==> config.mk <==
export PLATFORM = asap7
export DESIGN_NAME = corefifo_rd_ctrl
export DESIGN_NICKNAME = d
export VERILOG_FILES = /design/src/rtl/corefifo_rd_ctrl_pkg.sv /design/src/rtl/corefifo_grayToBinConv.sv /design/src/rtl/corefifo_rd_ctrl.sv
export SDC_FILE = /design/constraint.sdc
export NUM_CORES = 1
export LEC_CHECK = 0
export BUFFER_PORTS_ARGS = -buffer_cell BUFx2_ASAP7_75t_R
export CAP_MARGIN = 20
export CORE_UTILIZATION = 51
export CORNER = WC
export CTS_BUF_LIST = BUFx4_ASAP7_75t_R
export CTS_CLUSTER_SIZE = 25
export DETAILED_ROUTE_END_ITERATION = 12
export GPL_TIMING_DRIVEN = 0
export HOLD_SLACK_MARGIN = 3.0
export MAX_ROUTING_LAYER = M5
export PLACE_DENSITY_LB_ADDON = 0.08
export RECOVER_POWER = 100
export SLEW_MARGIN = 10
export SYNTH_ARGS = -nofsm -noshare
export SYNTH_HDL_FRONTEND = slang
export SYNTH_HIERARCHICAL = 1
export SYNTH_MINIMUM_KEEP_SIZE = 0
export SYNTH_SLANG_ARGS = --single-unit
==> constraint.sdc <==
# times in ps, capacitances in fF
create_clock -name rclk -period 1310 [get_ports rclk]
set_input_delay 131 -clock rclk [delete_from_list [all_inputs] [get_ports rclk]]
set_output_delay 131 -clock rclk [all_outputs]
set_load 5 [all_outputs]
==> src/rtl/corefifo_rd_ctrl_pkg.sv <==
// rtl/corefifo_rd_ctrl_pkg.sv - shared widths, buffer state type and Gray helper for the CoreFIFO read side
package corefifo_rd_ctrl_pkg;

    // Widest pointer the Gray helper handles; callers zero-extend and truncate.
    localparam int GRAY_MAXW = 32;

    // Output buffer occupancy; the encoding doubles as the entry count.
    typedef enum logic [1:0] {
        OB_EMPTY = 2'd0,
        OB_ONE   = 2'd1,
        OB_TWO   = 2'd2
    } ob_state_e;

    // Pointer width: one extra MSB distinguishes full from empty on wrap.
    function automatic int ptr_width(input int addr_width);
        return addr_width + 1;
    endfunction

    // Level width: must hold depth + 2 (RAM contents plus in-flight plus buffer).
    function automatic int lvl_width(input int addr_width);
        return addr_width + 2;
    endfunction

    // Zero-extension is harmless: the top Gray bit is then just the binary MSB.
    function automatic logic [GRAY_MAXW-1:0] bin2gray(input logic [GRAY_MAXW-1:0] bin);
        return bin ^ (bin >> 1);
    endfunction

endpackage

==> src/rtl/corefifo_grayToBinConv.sv <==
// rtl/corefifo_grayToBinConv.sv - combinational Gray-to-binary pointer converter
//
// Ports:
//   gray  in   WIDTH  Gray-coded value
//   bin   out  WIDTH  binary equivalent (combinational)
module corefifo_grayToBinConv #(
    parameter int WIDTH = 4
) (
    input  logic [WIDTH-1:0] gray,
    output logic [WIDTH-1:0] bin
);

    // Each binary bit is the XOR of all Gray bits at or above it.
    always_comb begin
        bin = '0;
        for (int i = 0; i < WIDTH; i++) begin
            bin[i] = ^(gray >> i);
        end
    end

endmodule

==> src/rtl/corefifo_rd_ctrl.sv <==
// rtl/corefifo_rd_ctrl.sv - CoreFIFO read-domain controller with 2-entry FWFT output buffer
//
// Ports:
//   rclk            in   1            read clock
//   rreset_n        in   1            synchronous active-low reset
//   wptr_gray_sync  in   ADDRWIDTH+1  synchronised Gray write pointer
//   ram_rdata       in   DWIDTH       RAM data, valid the cycle after ram_ren
//   rd_ready        in   1            consumer accepts rd_data
//   ram_ren         out  1            RAM read enable
//   ram_raddr       out  ADDRWIDTH    RAM read address
//   rptr_gray       out  ADDRWIDTH+1  registered Gray read pointer
//   rd_valid        out  1            rd_data holds the head entry
//   rd_data         out  DWIDTH       buffer head
//   empty           out  1            !rd_valid
//   almost_empty    out  1            rd_level <= AE_THRESH, registered
//   rd_level        out  ADDRWIDTH+2  entries held in RAM, in flight and buffer
module corefifo_rd_ctrl
    import corefifo_rd_ctrl_pkg::*;
#(
    parameter int ADDRWIDTH = 3,
    parameter int DWIDTH    = 18,
    parameter int AE_THRESH = 1
) (
    input  logic                          rclk,
    input  logic                          rreset_n,
    input  logic [ptr_width(ADDRWIDTH)-1:0] wptr_gray_sync,
    input  logic [DWIDTH-1:0]             ram_rdata,
    input  logic                          rd_ready,
    output logic                          ram_ren,
    output logic [ADDRWIDTH-1:0]          ram_raddr,
    output logic [ptr_width(ADDRWIDTH)-1:0] rptr_gray,
    output logic                          rd_valid,
    output logic [DWIDTH-1:0]             rd_data,
    output logic                          empty,
    output logic                          almost_empty,
    output logic [lvl_width(ADDRWIDTH)-1:0] rd_level
);

    localparam int PTRW = ptr_width(ADDRWIDTH);
    localparam int LVLW = lvl_width(ADDRWIDTH);

    logic [PTRW-1:0]   wbin_q, wbin_d;
    logic [PTRW-1:0]   rbin_q, rbin_d;
    logic [PTRW-1:0]   rptr_gray_q, rptr_gray_d;
    logic              inflight_q, inflight_d;
    ob_state_e         ob_state_q, ob_state_d;
    logic [DWIDTH-1:0] head_q, head_d;
    logic [DWIDTH-1:0] skid_q, skid_d;
    logic [LVLW-1:0]   rd_level_q, rd_level_d;
    logic              ae_q, ae_d;

    logic              pop;
    logic              ram_empty;
    logic [1:0]        ob_cnt;
    logic [2:0]        ob_after;
    logic [PTRW-1:0]   ptr_diff;

    corefifo_grayToBinConv #(
        .WIDTH (PTRW)
    ) u_wptr_conv (
        .gray (wptr_gray_sync),
        .bin  (wbin_d)
    );

    assign rd_valid     = (ob_state_q != OB_EMPTY);
    assign empty        = !rd_valid;
    assign rd_data      = head_q;
    assign rptr_gray    = rptr_gray_q;
    assign rd_level     = rd_level_q;
    assign almost_empty = ae_q;
    assign ram_raddr    = rbin_q[ADDRWIDTH-1:0];
    assign pop          = rd_valid & rd_ready;
    assign ob_cnt       = ob_state_q;
    assign ram_empty    = (wbin_q == rbin_q);

    // Issue only if the word can be absorbed: buffer count after this cycle's
    // return and pop must leave room for the word arriving next cycle.
    always_comb begin
        ob_after = {1'b0, ob_cnt} + {2'b00, inflight_q} - {2'b00, pop};
        ram_ren  = !ram_empty && (ob_after < 3'd2);
    end

    always_comb begin
        ob_state_d = ob_state_q;
        case (ob_state_q)
            OB_EMPTY: if (inflight_q) ob_state_d = OB_ONE;
            OB_ONE: begin
                if (inflight_q && !pop)      ob_state_d = OB_TWO;
                else if (!inflight_q && pop) ob_state_d = OB_EMPTY;
            end
            OB_TWO:   if (pop && !inflight_q) ob_state_d = OB_ONE;
            default:  ob_state_d = OB_EMPTY;
        endcase
    end

    // Pop shifts skid forward first; a returning word then goes to the head if
    // the head is (or is becoming) free, otherwise into the skid slot.
    always_comb begin
        head_d = head_q;
        skid_d = skid_q;
        if (pop && ob_state_q == OB_TWO) begin
            head_d = skid_q;
        end
        if (inflight_q) begin
            if (ob_state_q == OB_EMPTY || (ob_state_q == OB_ONE && pop)) begin
                head_d = ram_rdata;
            end else begin
                skid_d = ram_rdata;
            end
        end
    end

    always_comb begin
        rbin_d      = rbin_q + {{(PTRW-1){1'b0}}, ram_ren};
        inflight_d  = ram_ren;
        rptr_gray_d = PTRW'(bin2gray(GRAY_MAXW'(rbin_d)));
        ptr_diff    = wbin_d - rbin_d;
        rd_level_d  = LVLW'(ptr_diff) + LVLW'(inflight_d) + LVLW'(ob_state_d);
        ae_d        = (rd_level_d <= LVLW'(AE_THRESH));
    end

    always_ff @(posedge rclk) begin
        if (!rreset_n) begin
            wbin_q      <= '0;
            rbin_q      <= '0;
            rptr_gray_q <= '0;
            inflight_q  <= 1'b0;
            ob_state_q  <= OB_EMPTY;
            head_q      <= '0;
            skid_q      <= '0;
            rd_level_q  <= '0;
            ae_q        <= 1'b1;
        end else begin
            wbin_q      <= wbin_d;
            rbin_q      <= rbin_d;
            rptr_gray_q <= rptr_gray_d;
            inflight_q  <= inflight_d;
            ob_state_q  <= ob_state_d;
            head_q      <= head_d;
            skid_q      <= skid_d;
            rd_level_q  <= rd_level_d;
            ae_q        <= ae_d;
        end
    end

endmodule

Yosys cells after proc, flatten, opt, wreduce, memory -nomap -nowiden
Index checks and enable logic that the tools add are counted.
{ "classes": {"mux": 8, "reduce_logical": 17, "order_cmp": 2, "bitwise": 3, "addsub": 6, "eq_ne": 3} }
{ "op_table": {"columns": ["operator", "n"], "rows": [
  ["$mux W18", 3],
  ["$reduce_xor A4 Y1", 4],
  ["$mux W2", 4],
  ["$pmux W2 S3", 1],
  ["$add A4 B1 Y5", 1],
  ["$add A5 B2 Y5", 1],
  ["$le A5 B1 Y1 const B", 1],
  ["$logic_and A1 B1 Y1", 5],
  ["$add A4 B1 Y4", 1],
  ["$eq A4 B4 Y1", 1],
  ["$logic_not A1 Y1", 4],
  ["$sub A4 B4 Y4", 1],
  ["$xor A4 B3 Y4", 1],
  ["$add A2 B1 Y3", 1],
  ["$lt A3 B2 Y1 const B", 1],
  ["$sub A3 B1 Y3", 1],
  ["$eq A2 B1 Y1 const B", 1],
  ["$eq A2 B2 Y1 const B", 1],
  ["$logic_not A2 Y1", 1],
  ["$reduce_and A2 Y1", 1],
  ["$reduce_bool A2 Y1", 1],
  ["$and A1 B1 Y1", 1],
  ["$logic_or A1 B1 Y1", 1],
  ["$not A1 Y1", 1]
]} }
{ "totals": {"out_inout_bits": 34, "ff_bits": 57, "elab_cells": 48} }

Depth between registers and ports, before layout
Gate-level depths: netlist of run 1.
{ "logic_depth": {"word_depth": 10, "depth_mapped": 14, "ltp_nobuf": 13} }

Modules after synthesis
The synthesis of run 1 kept the hierarchy.
{ "modules_own_cells": {"columns": ["mod", "instances", "cells_each", "seq_area_each_um2", "area_per_inst_um2"], "rows": [
  ["corefifo_rd_ctrl", 1, 328, 16.330, 40.751],
  ["corefifo_grayToBinConv", 1, 5, 0.000, 0.744]
]} }

Worst setup path before layout of run 1
Ideal clock, no wire load.
{ "synth_timing": {"path_type": "register to register", "from": "reg rbin_q[0]", "to": "reg rd_level_q[3] (netlist: rd_level[3])", "t_arrival_ps": 697.1, "t_required_ps": 1280.5, "setup_slack_ps": 583.3, "n_path_buf": 1, "synth_period_minus_slack_ps": 726.7, "setup_time_ps": 29.5, "stages_incl_launch_ff": 15, "cell_sequence": "DFFHQNx1 > BUFx6f > XOR2x1 > OR4x1 > NAND2x2 > INVx5 > AO21x1 > NAND2x1 > FAx1 > FAx1 > XNOR2x2 > XNOR2x2 > OR4x1 > NAND3x1 > AND3x1"} }
{ "synth_via": {"elab_chain_len": 7} }
{ "synth_rtl": {"columns": ["element", "line_no", "text"], "rows": [
  ["start: declaration", "corefifo_rd_ctrl.sv:43", "logic [PTRW-1:0] rbin_q, rbin_d;"],
  ["start signal: assignment", "corefifo_rd_ctrl.sv:135", "rbin_q <= rbin_d;"],
  ["$eq A4 B4 Y1 (*)", "corefifo_rd_ctrl.sv:74", "assign ram_empty = (wbin_q == rbin_q);"],
  ["$logic_not A1 Y1 (*)", "corefifo_rd_ctrl.sv:80", "ram_ren = !ram_empty && (ob_after < 3'd2);"],
  ["$logic_and A1 B1 Y1 (*)", "corefifo_rd_ctrl.sv:80", null],
  ["named net ram_ren", "corefifo_rd_ctrl.sv:29", "output logic ram_ren,"],
  ["$add A4 B1 Y4", "corefifo_rd_ctrl.sv:114", "rbin_d = rbin_q + {{(PTRW-1){1'b0}}, ram_ren};"],
  ["$sub A4 B4 Y4", "corefifo_rd_ctrl.sv:117", "ptr_diff = wbin_d - rbin_d;"],
  ["$add A4 B1 Y5 (*)", "corefifo_rd_ctrl.sv:118", "rd_level_d = LVLW'(ptr_diff) + LVLW'(inflight_d) + LVLW'(ob_state_d);"],
  ["$add A5 B2 Y5 (*)", "corefifo_rd_ctrl.sv:118", null],
  ["end signal: assignment", "corefifo_rd_ctrl.sv:141", "rd_level_q <= rd_level_d;"],
  ["end: declaration", "corefifo_rd_ctrl.sv:49", "logic [LVLW-1:0] rd_level_q, rd_level_d;"]
]} }
Mark *: on every way through the listed nets, which the timed path passes. The rest lies on a longest branch.
A chain may end at the register's enable or synchronous reset.

Worst setup path after layout of run 1
{ "layout_timing": {"from": "reg rbin_q[0]", "to": "reg rd_level_q[3] (netlist: rd_level[3])"} }
{ "layout_via": {"elab_chain_len": 7} }
{ "layout_rtl": {"columns": ["element", "line_no"], "rows": [
  ["$eq A4 B4 Y1", "corefifo_rd_ctrl.sv:74"],
  ["$logic_not A1 Y1", "corefifo_rd_ctrl.sv:80"],
  ["$logic_and A1 B1 Y1", "corefifo_rd_ctrl.sv:80"],
  ["$add A4 B1 Y4", "corefifo_rd_ctrl.sv:114"],
  ["$sub A4 B4 Y4", "corefifo_rd_ctrl.sv:117"],
  ["$add A4 B1 Y5 (*)", "corefifo_rd_ctrl.sv:118"],
  ["$add A5 B2 Y5 (*)", "corefifo_rd_ctrl.sv:118"]
]} }
Mark *: on every way between the ends. The rest lies on a longest branch, timed or not.

==> impl_metrics.json, run 1 <==
{
  "syn_inst": 333,
  "p_sw_mw": 0.0632,
  "cts_tree": "built",
  "path_buf_inv": 2,
  "finalHoldViolCount": 0,
  "grt_start_max_net_pins": 17,
  "cts_buffers": 5,
  "viasPerCell": 6.10,
  "worst_slew_pin_slew_ps": 130,
  "drive_gt1_share_pct": 45.2,
  "cp_cell_sequence": "BUFx2, XOR2x1, OR4x1, NAND2x1, INVx5, AO21x1, NAND2x1, FAx1, FAx1, XNOR2x2, XNOR2x2, OR4x1, NAND3x1, AND3x1",
  "htree_levels": 2,
  "cp_max_fo": 8,
  "dieArea_sq_um": 121,
  "cp_slowest_cell": "DFFHQNx1",
  "worstSetupPathType": "reg2reg",
  "p_int_mw": 0.101,
  "cp-start-kind": "register",
  "power_density_nw_per_um2": 3440,
  "layout.nets": 426,
  "min_path_type": "in2reg",
  "critPathRequiredTime_ps": 1379,
  "drt-initial-drc-count": 104,
  "synth_seq_cells": 56,
  "dp_cells": 456,
  "grt_pass1_vias": 2697,
  "ir_drop_mv": 0.997,
  "layout_min_cycle_time_ps": 778,
  "synth_nets": 362,
  "hold_buffers": 0,
  "overflow": 0,
  "post_cts_resized": 0,
  "root_buffer": "BUFx4",
  "vias": 2832,
  "reg2regPathDepth": 14,
  "fin_worst_skew_ps": 5.75,
  "mostFrequentLayoutCell": "BUFx2",
  "cap_violations": 0,
  "clock_sinks": 56,
  "grt_setup_unrepaired": "no",
  "synth_xor_area_share_pct": 7.59,
  "drc": 0,
  "maxSlewViolCount": 0,
  "clock_power_share_pct": 11.2,
  "ys_warn_count": 33,
  "synth-seq-area-share_pct": 39.4,
  "crit_family": "simple AND/OR/NAND/NOR gates",
  "synth-compound-area-share_pct": 22.9,
  "wl_per_cell_microns": 1.56,
  "synth_fa_ha_area_share_pct": 1.97,
  "postCtsSetupBuffers": 0,
  "cp-end-kind": "register",
  "dr.pass1.iters": 4,
  "die_h_microns": 11.0,
  "finalSetupViolations": 0,
  "synth_comb_area_leader": "compound AO/OA/AOI/OAI gates",
  "grt_pass1_wl_microns": 1180,
  "clk_path_buf_depth": 2,
  "run_status": "finished, final reports clean",
  "port_buffers": 57,
  "fin_cells": 464,
  "synth_area_per_cell_sq_um": 0.125,
  "dpl.hpwl_microns": 547,
  "start_util_pct": 52.0,
  "wl_microns": 723,
  "grt_usage_pct": 9.64,
  "globalplace.congestion": 0.541,
  "combinationalPowerShare_pct": 54.2,
  "rows": 33,
  "final_cell_mix": "BUFx2 (100), INVx1 (58), DFFHQNx1 (56)",
  "timing.setup.tns_ps": 0,
  "ioPinCount": 59,
  "whs_path_depth": 2,
  "max_slew_margin_pct": 59.4,
  "finalCritPeriodShare_pct": 59.4,
  "cp.arrival_ps": 847,
  "clk_latency_ps": 85,
  "pwr-share-seq_pct": 34.6,
  "slowest_delay_ps": 81,
  "fmax_mhz": 1290,
  "yosysUniqueCellTypes": 29,
  "syn-cell-area_sq_um": 41.5,
  "power.leakage_nw": 607,
  "worst-path-stages": 14,
  "yosys.area_share.simple_pct": 13.8,
  "core_area_sq_um": 79.9,
  "syn_to_final_growth_pct": 15.7,
  "die_x_microns": 11.0,
  "path_clk_slew_ps": 46,
  "antenna-diode-count": 0,
  "p_sw_share_pct": 38.3,
  "ant_nets": 0
}
==> area by class of cell <==
cell class	count	area (sq um)
sequential	56	16.3
timing repair buffer	57	4.16
tap	66	1.92
inverter	59	2.64
fill	456	31.9
buffer	43	3.13
multi-input combinational	175	19.1
clock buffer	5	0.510
clock inverter	3	0.190
==> power groups by stage <==
stage,Sequential [mW],Clock [mW],Combinational [mW]
finish,0.0571,0.0185,0.0894
CTS,0.0573,0.0189,0.0913
global placement,0.0591,0,0.0907
detailed placement,0.0592,0,0.0911
floorplan,0.0588,0,0.0775
global route,0.0575,0.0202,0.0939
==> per-stage QoR <==
step / instance area [sq um] / utilization [%] / power, mW / setup WS (ps) / hold slack [ps]
global placement: 47.6 / 59.6 / 0.150 / 561 / 113
CTS: 48.3 / 60.4 / 0.168 / 560 / 80.9
detailed placement: 47.6 / 59.6 / 0.150 / 559 / 114
finish: 48.0 / 60.1 / 0.165 / 532 / 82.8
floorplan: 41.5 / - / 0.136 / 583 / 110
global route: 48.0 / 60.1 / 0.172 / 503 / 79.9
==> layer usage <==
| metal | wire length, microns | up-vias | global-route usage, % |
|---|---|---|---|
| M3 | 344 | 168 | 14.4 |
| M1 | - | 1178 | - |
| M7 | 0 | - | - |
| M4 | 55 | 38 | 2.07 |
| M5 | 29 | 0 | 2.29 |
| M6 | 0 | 0 | - |
| M2 | 293 | 1448 | 17.3 |
==> cells by family (layout without fill, tap and decap cells) <==
family          after synthesis  in the layout
flops                        56             56
buf+inv                     102            167
compound gates               89             89
simple gates                 63             63
xor+xnor                     19             19
fa+ha+maj                     4              4
==> Yosys cell counts <==
master    instances  share of area (%)
NAND2x2           1               0.35
BUFx2            37                6.5
AO32x1           20                5.6
NAND3x1           1               0.39
BUFx3             3               0.63
BUFx4f            2               0.56
AND4x1            2               0.49
OA211x2          19                5.3
XNOR2x1           4                1.7
OAI21x1           3               0.84
OR3x1             3               0.63
BUFx6f            1               0.35
NAND2x1           7                1.5
XOR2x2            3                1.2
INVx1            58                6.1
AND3x1            8                1.7
AO21x1           23                4.8
NOR2x1           20                4.2
INVx5             1               0.25
AND2x2           16                3.4
OR4x1             3               0.74
OA21x2           21                5.2
FAx1              4                2.0
DFFHQNx1         56                 39
AOI21x1           2               0.56
OA31x2            1               0.53
XNOR2x2           9                3.5
XOR2x1            3                1.3
OR2x2             2               0.42
==> state kept, by name (all words and copies together) (netlist names) <==
name / count
almost_empty: 1
skid_q: 18
wbin_q: 4
rd_data: 18
rd_level: 5
ob_cnt: 2
rbin_q: 4
inflight_q: 1
rptr_gray: 3
==> final timing paths <==
kind | start | end | slack (ps)
setup / recovery | rbin_q[0] | rd_level[3] | 532
hold / removal | rreset_n | inflight_q | 83
setup reg to reg | rbin_q[0] | rd_level[3] | 532
hold reg to reg | rd_data[9] | rd_data[9] | 114
Note: power is estimated with default switching activity, not from simulation.
==> run 2: changes to the inputs <==
clock period = 665 ps   (was 1310 ps; I/O delays follow)
==> impl_metrics.json, run 2 (synthesis gave the netlist of run 1 again) <==
{
  "run_status": "finished with violations",
  "violations": "setup timing",
  "drt-initial-drc-count": 99,
  "ant_nets": 0,
  "cp-start-kind": "register",
  "die_x_microns": 11.0,
  "timing.setup.tns_ps": -85.5,
  "highest_layer": "M5",
  "drt-m2-wl_microns": 313,
  "antenna-diode-count": 0,
  "hold_buffers": 0,
  "wl_per_cell_microns": 1.55,
  "worstSetupPathType": "reg2reg",
  "fin_worst_skew_ps": 6.29,
  "wl_microns": 743,
  "worst_slew_pin_slew_ps": 134,
  "grt_setup_unrepaired": "yes",
  "syn_to_final_growth_pct": 19.1,
  "overflow": 0,
  "core_area_sq_um": 79.9,
  "cp-end-kind": "register",
  "cap_violations": 0,
  "drive_gt1_share_pct": 47.6,
  "grt_usage_pct": 10.1,
  "dpl.hpwl_microns": 541,
  "maxSlewViolCount": 0,
  "critPathRequiredTime_ps": 730,
  "finalCritPeriodShare_pct": 104,
  "min_path_type": "in2reg",
  "ir_drop_mv": 1.81,
  "finalSetupViolations": 3,
  "fmax_mhz": 1440,
  "finalHoldViolCount": 0,
  "clk_latency_ps": 86,
  "cts_buffers": 5,
  "htree_levels": 2,
  "cp_max_fo": 4,
  "place_area_sq_um": 47.6,
  "fin_cells": 478,
  "clock_sinks": 56,
  "grt_start_max_net_pins": 17,
  "port_buffers": 57,
  "die_h_microns": 11.0,
  "vias": 2900,
  "root_buffer": "BUFx4",
  "power_density_nw_per_um2": 6880,
  "ioPinCount": 59,
  "rows": 33,
  "final_cell_mix": "BUFx2 (107), INVx1 (58), DFFHQNx1 (56)",
  "whs_path_depth": 2,
  "power.leakage_nw": 636,
  "layout_min_cycle_time_ps": 694,
  "m3WireLength_microns": 348,
  "grt_pass1_vias": 2795,
  "viasPerCell": 6.07,
  "dr.pass1.iters": 3,
  "max_slew_margin_pct": 58.1,
  "final_util_pct": 61.9,
  "start_util_pct": 52.0,
  "drc": 0,
  "cts_tree": "built",
  "cp.arrival_ps": 760,
  "finish.instance_area_sq_um": 49.4,
  "dp_cells": 456,
  "globalplace.congestion": 0.542,
  "reg2regPathDepth": 15,
  "mostFrequentLayoutCell": "BUFx2",
  "setup_ws_ps": -29.1,
  "wl_m4_microns": 48,
  "clk_path_buf_depth": 2,
  "path_clk_slew_ps": 46,
  "grt_pass1_wl_microns": 1240,
  "dieArea_sq_um": 121,
  "layout.nets": 440
}
## run 2: final timing paths
kind	start	to	slack [ps]
worst min register to register	rd_data[10]	rd_data[10]	113
worst max register to register	rbin_q[1]	rd_level[4]	-29
worst min-delay path	rreset_n	inflight_q	19
worst max-delay path	rbin_q[1]	rd_level[4]	-29
## run 2: layout make-up
class	instances	area [sq um]
Fill cell	465	30.4
Clock inverter	2	0.146
Inverter	59	2.64
Buffer	43	3.40
Sequential cell	56	16.3
Multi-Input combinational cell	175	19.2
Tap cell	66	1.92
Clock buffer	6	0.612
Timing Repair Buffer	71	5.19
## run 2: metal layers
| layer | vias to the layer above | track usage (%) |
|---|---|---|
| M1 | 1203 | - |
| M2 | 1530 | 18.1 |
| M3 | 130 | 15.2 |
| M4 | 37 | 2.07 |
| M5 | 0 | 2.42 |
| M6 | 0 | - |
| M7 | - | - |
## run 2: what timing repair did
| item | in CTS | in global routing |
|---|---|---|
| resized for setup | 1 | 1 |
| pin swaps | 9 | 9 |
| setup endpoints to repair | 3 | 3 |
| setup buffers | 11 | 3 |
| hold endpoints to repair | 0 | 0 |
## run 2: power by group
part           total, mW  internal [mW]  switching (mW)
sequential         0.113          0.106         0.00647
combinational      0.189         0.0919          0.0969
clock             0.0382         0.0138          0.0245
## run 2: through the flow
stage,setup slack [ps],total power [mW],hold slack [ps]
floorplan,-53.4,0.268,97.3
global placement,-72.6,0.295,113
detailed placement,-72.3,0.295,114
CTS,-42.1,0.340,18.5
global route,-51.6,0.353,17.5
finish,-29.1,0.340,19.0
## run 2: critical path, cell delays in order (launching register included)
cell      delay (ps)
DFFHQNx1          88
BUFx6f            34
XOR2x2            39
OR4x1             75
NAND2x2           34
INVx5             17
AO21x1            38
NAND2x1           24
FAx1              37
FAx1              45
XNOR2x2           69
BUFx3             30
NAND2x1           14
AO32x1            54
AND2x2            39
AND3x1            36
==> run 3: changes to the inputs <==
CORE_UTILIZATION = 30   (was 51)
==> impl_metrics.json, run 3 (synthesis gave the netlist of run 1 again) <==
{
  "r2r_start": "rbin_q[2]",
  "dpl.hpwl_microns": 619,
  "cp_slowest_cell": "DFFHQNx1",
  "critPathRequiredTime_ps": 734,
  "cp-start-kind": "register",
  "antenna-diode-count": 0,
  "die_h_microns": 13.8,
  "worst-path-stages": 14,
  "grt_usage_pct": 7.65,
  "dp_cells": 476,
  "layout_min_cycle_time_ps": 696,
  "cp.arrival_ps": 765,
  "min_path_type": "in2reg",
  "layout.nets": 438,
  "final_cell_mix": "BUFx2 (108), INVx1 (58), DFFHQNx1 (56)",
  "pwr-share-seq_pct": 33.2,
  "whs_path_depth": 2,
  "path_buf_inv": 2,
  "syn_to_final_growth_pct": 19.9,
  "wl_m4_microns": 36,
  "vias": 2858,
  "start_util_pct": 30.5,
  "maxSlewViolCount": 0,
  "power_density_nw_per_um2": 6820,
  "core_area_sq_um": 136,
  "drt-initial-drc-count": 54,
  "grt_start_max_net_pins": 17,
  "dr.pass1.iters": 4,
  "clk_path_buf_depth": 2,
  "fillers": 714,
  "finalCritPeriodShare_pct": 105,
  "wl_microns": 873,
  "clk_latency_ps": 88,
  "grt_pass1_vias": 2855,
  "port_buffers": 57,
  "path_clk_slew_ps": 47,
  "worst_slew_pin_slew_ps": 129,
  "worstSetupPathType": "reg2reg",
  "hold_buffers": 0,
  "fin_worst_skew_ps": 5.97,
  "drt-m2-wl_microns": 401,
  "cp_max_fo": 3,
  "wl_per_cell_microns": 1.76,
  "ant_nets": 0,
  "htree_levels": 2,
  "setup_ws_ps": -30.6,
  "mostFrequentLayoutCell": "BUFx2",
  "slowest_delay_ps": 88,
  "p_sw_mw": 0.130,
  "multi_input_area_sq_um": 19.2,
  "drc": 0,
  "die_x_microns": 13.8,
  "rows": 43,
  "reg2regPathDepth": 14,
  "cp_cell_sequence": "BUFx6f, XOR2x1, OR4x1, NAND2x2, INVx5, AO21x1, NAND2x1, FAx1, FAx1, XNOR2x2, XNOR2x2, OR4x1, NAND3x1, AND3x1",
  "regArea_sq_um": 16.3,
  "clock_sinks": 56,
  "fin_cells": 496,
  "dieArea_sq_um": 189,
  "finalPower_mw": 0.340,
  "ir_drop_mv": 1.74,
  "viasPerCell": 5.76,
  "root_buffer": "BUFx4",
  "worstHoldStart": "rreset_n",
  "cts_tree": "built",
  "place_ws_ps": -82.7,
  "finalSetupViolations": 3,
  "overflow": 0,
  "cap_violations": 0,
  "m3WireLength_microns": 397,
  "max_slew_margin_pct": 59.7,
  "p_int_mw": 0.209,
  "power.leakage_nw": 629,
  "globalplace.congestion": 0.531,
  "clock_power_share_pct": 11.5,
  "drive_gt1_share_pct": 47.3,
  "cts_buffers": 5,
  "cp-end-kind": "register",
  "fmax_mhz": 1440,
  "combinationalPowerShare_pct": 55.3,
  "critical_path.startpoint": "rbin_q[2]",
  "crit_family": "simple AND/OR/NAND/NOR gates",
  "run_status": "finished with violations",
  "finalHoldViolCount": 0,
  "violations": "setup timing",
  "p_sw_share_pct": 38.3,
  "grt_pass1_wl_microns": 1400,
  "grt_setup_unrepaired": "yes",
  "ioPinCount": 59
}
## run 3: changes by cell type in the layout (fill, tap and decap cells not counted), sizes merged
cell  before  now
BUF      120  118
## run 3: timing repair
| action | CTS | global route |
|---|---|---|
| gates cloned | 0 | 0 |
| gates resized for setup | 1 | 1 |
| setup buffers | 10 | 2 |
| pin swaps | 9 | 11 |
| setup endpoints to repair | 3 | 3 |
| endpoints found under the hold margin | 0 | 0 |
## run 3: layout make-up
| cell class | instances | area share (%) |
|---|---|---|
| clock buffer | 6 | 1.23 |
| clock inverter | 2 | 0.264 |
| multi-input combinational | 175 | 38.6 |
| sequential | 56 | 32.8 |
| buffer | 43 | 6.65 |
| inverter | 59 | 5.30 |
| tap | 86 | 5.04 |
| timing repair buffer | 69 | 10.1 |
## run 3: power groups by stage
| stage | combinational (mW) | sequential, mW | clock (mW) |
|---|---|---|---|
| after floorplan | 0.152 | 0.116 | 0 |
| after global placement | 0.182 | 0.116 | 0 |
| after detailed placement | 0.181 | 0.116 | 0 |
| after CTS | 0.190 | 0.113 | 0.0404 |
| after global routing | 0.198 | 0.114 | 0.0433 |
| final | 0.188 | 0.113 | 0.0392 |
## run 3: path summary, 6_finish.rpt
| kind | endpoint | slack [ps] |
|---|---|---|
| setup / recovery | rd_level[3] | -31 |
| hold / removal | rd_level[4] | 15 |
| setup reg to reg | rd_level[3] | -31 |
| hold reg to reg | rd_data[13] | 114 |
## run 3: worst register-to-register path: cells and delay by family, from the launching register on
kind / cells / stage delay, ps
buffers and inverters: 2 / 51
xor gates and xnor gates: 3 / 147
and+or+nand+nor: 6 / 274
DFF: 1 / 88
AOI/OAI and AO/OA: 1 / 37
adders and majority gates: 2 / 81
## run 3: layer usage
layer / up-vias / part of all wire, % / global-route usage, %
M3: 109 / 45 / 11.0
M4: 36 / 4.1 / 1.66
M7: - / 0 / -
M2: 1512 / 46 / 13.7
M5: 0 / 4.4 / 2.53
M1: 1201 / - / -
M6: 0 / 0 / -
## run 3: per-stage QoR
stage          util [%]  hold slack (ps)  cell area, sq um  TNS [ps]
3_3_place_gp       35.4              114              48.2      -206
3_5_place_dp       35.4              114              48.2      -212
5_1_grt            36.6             8.91              49.8      -157
6_report           36.6             14.5              49.8     -84.1
4_1_cts            36.5             12.7              49.7      -126
2_1_floorplan         -             97.3              41.5      -126
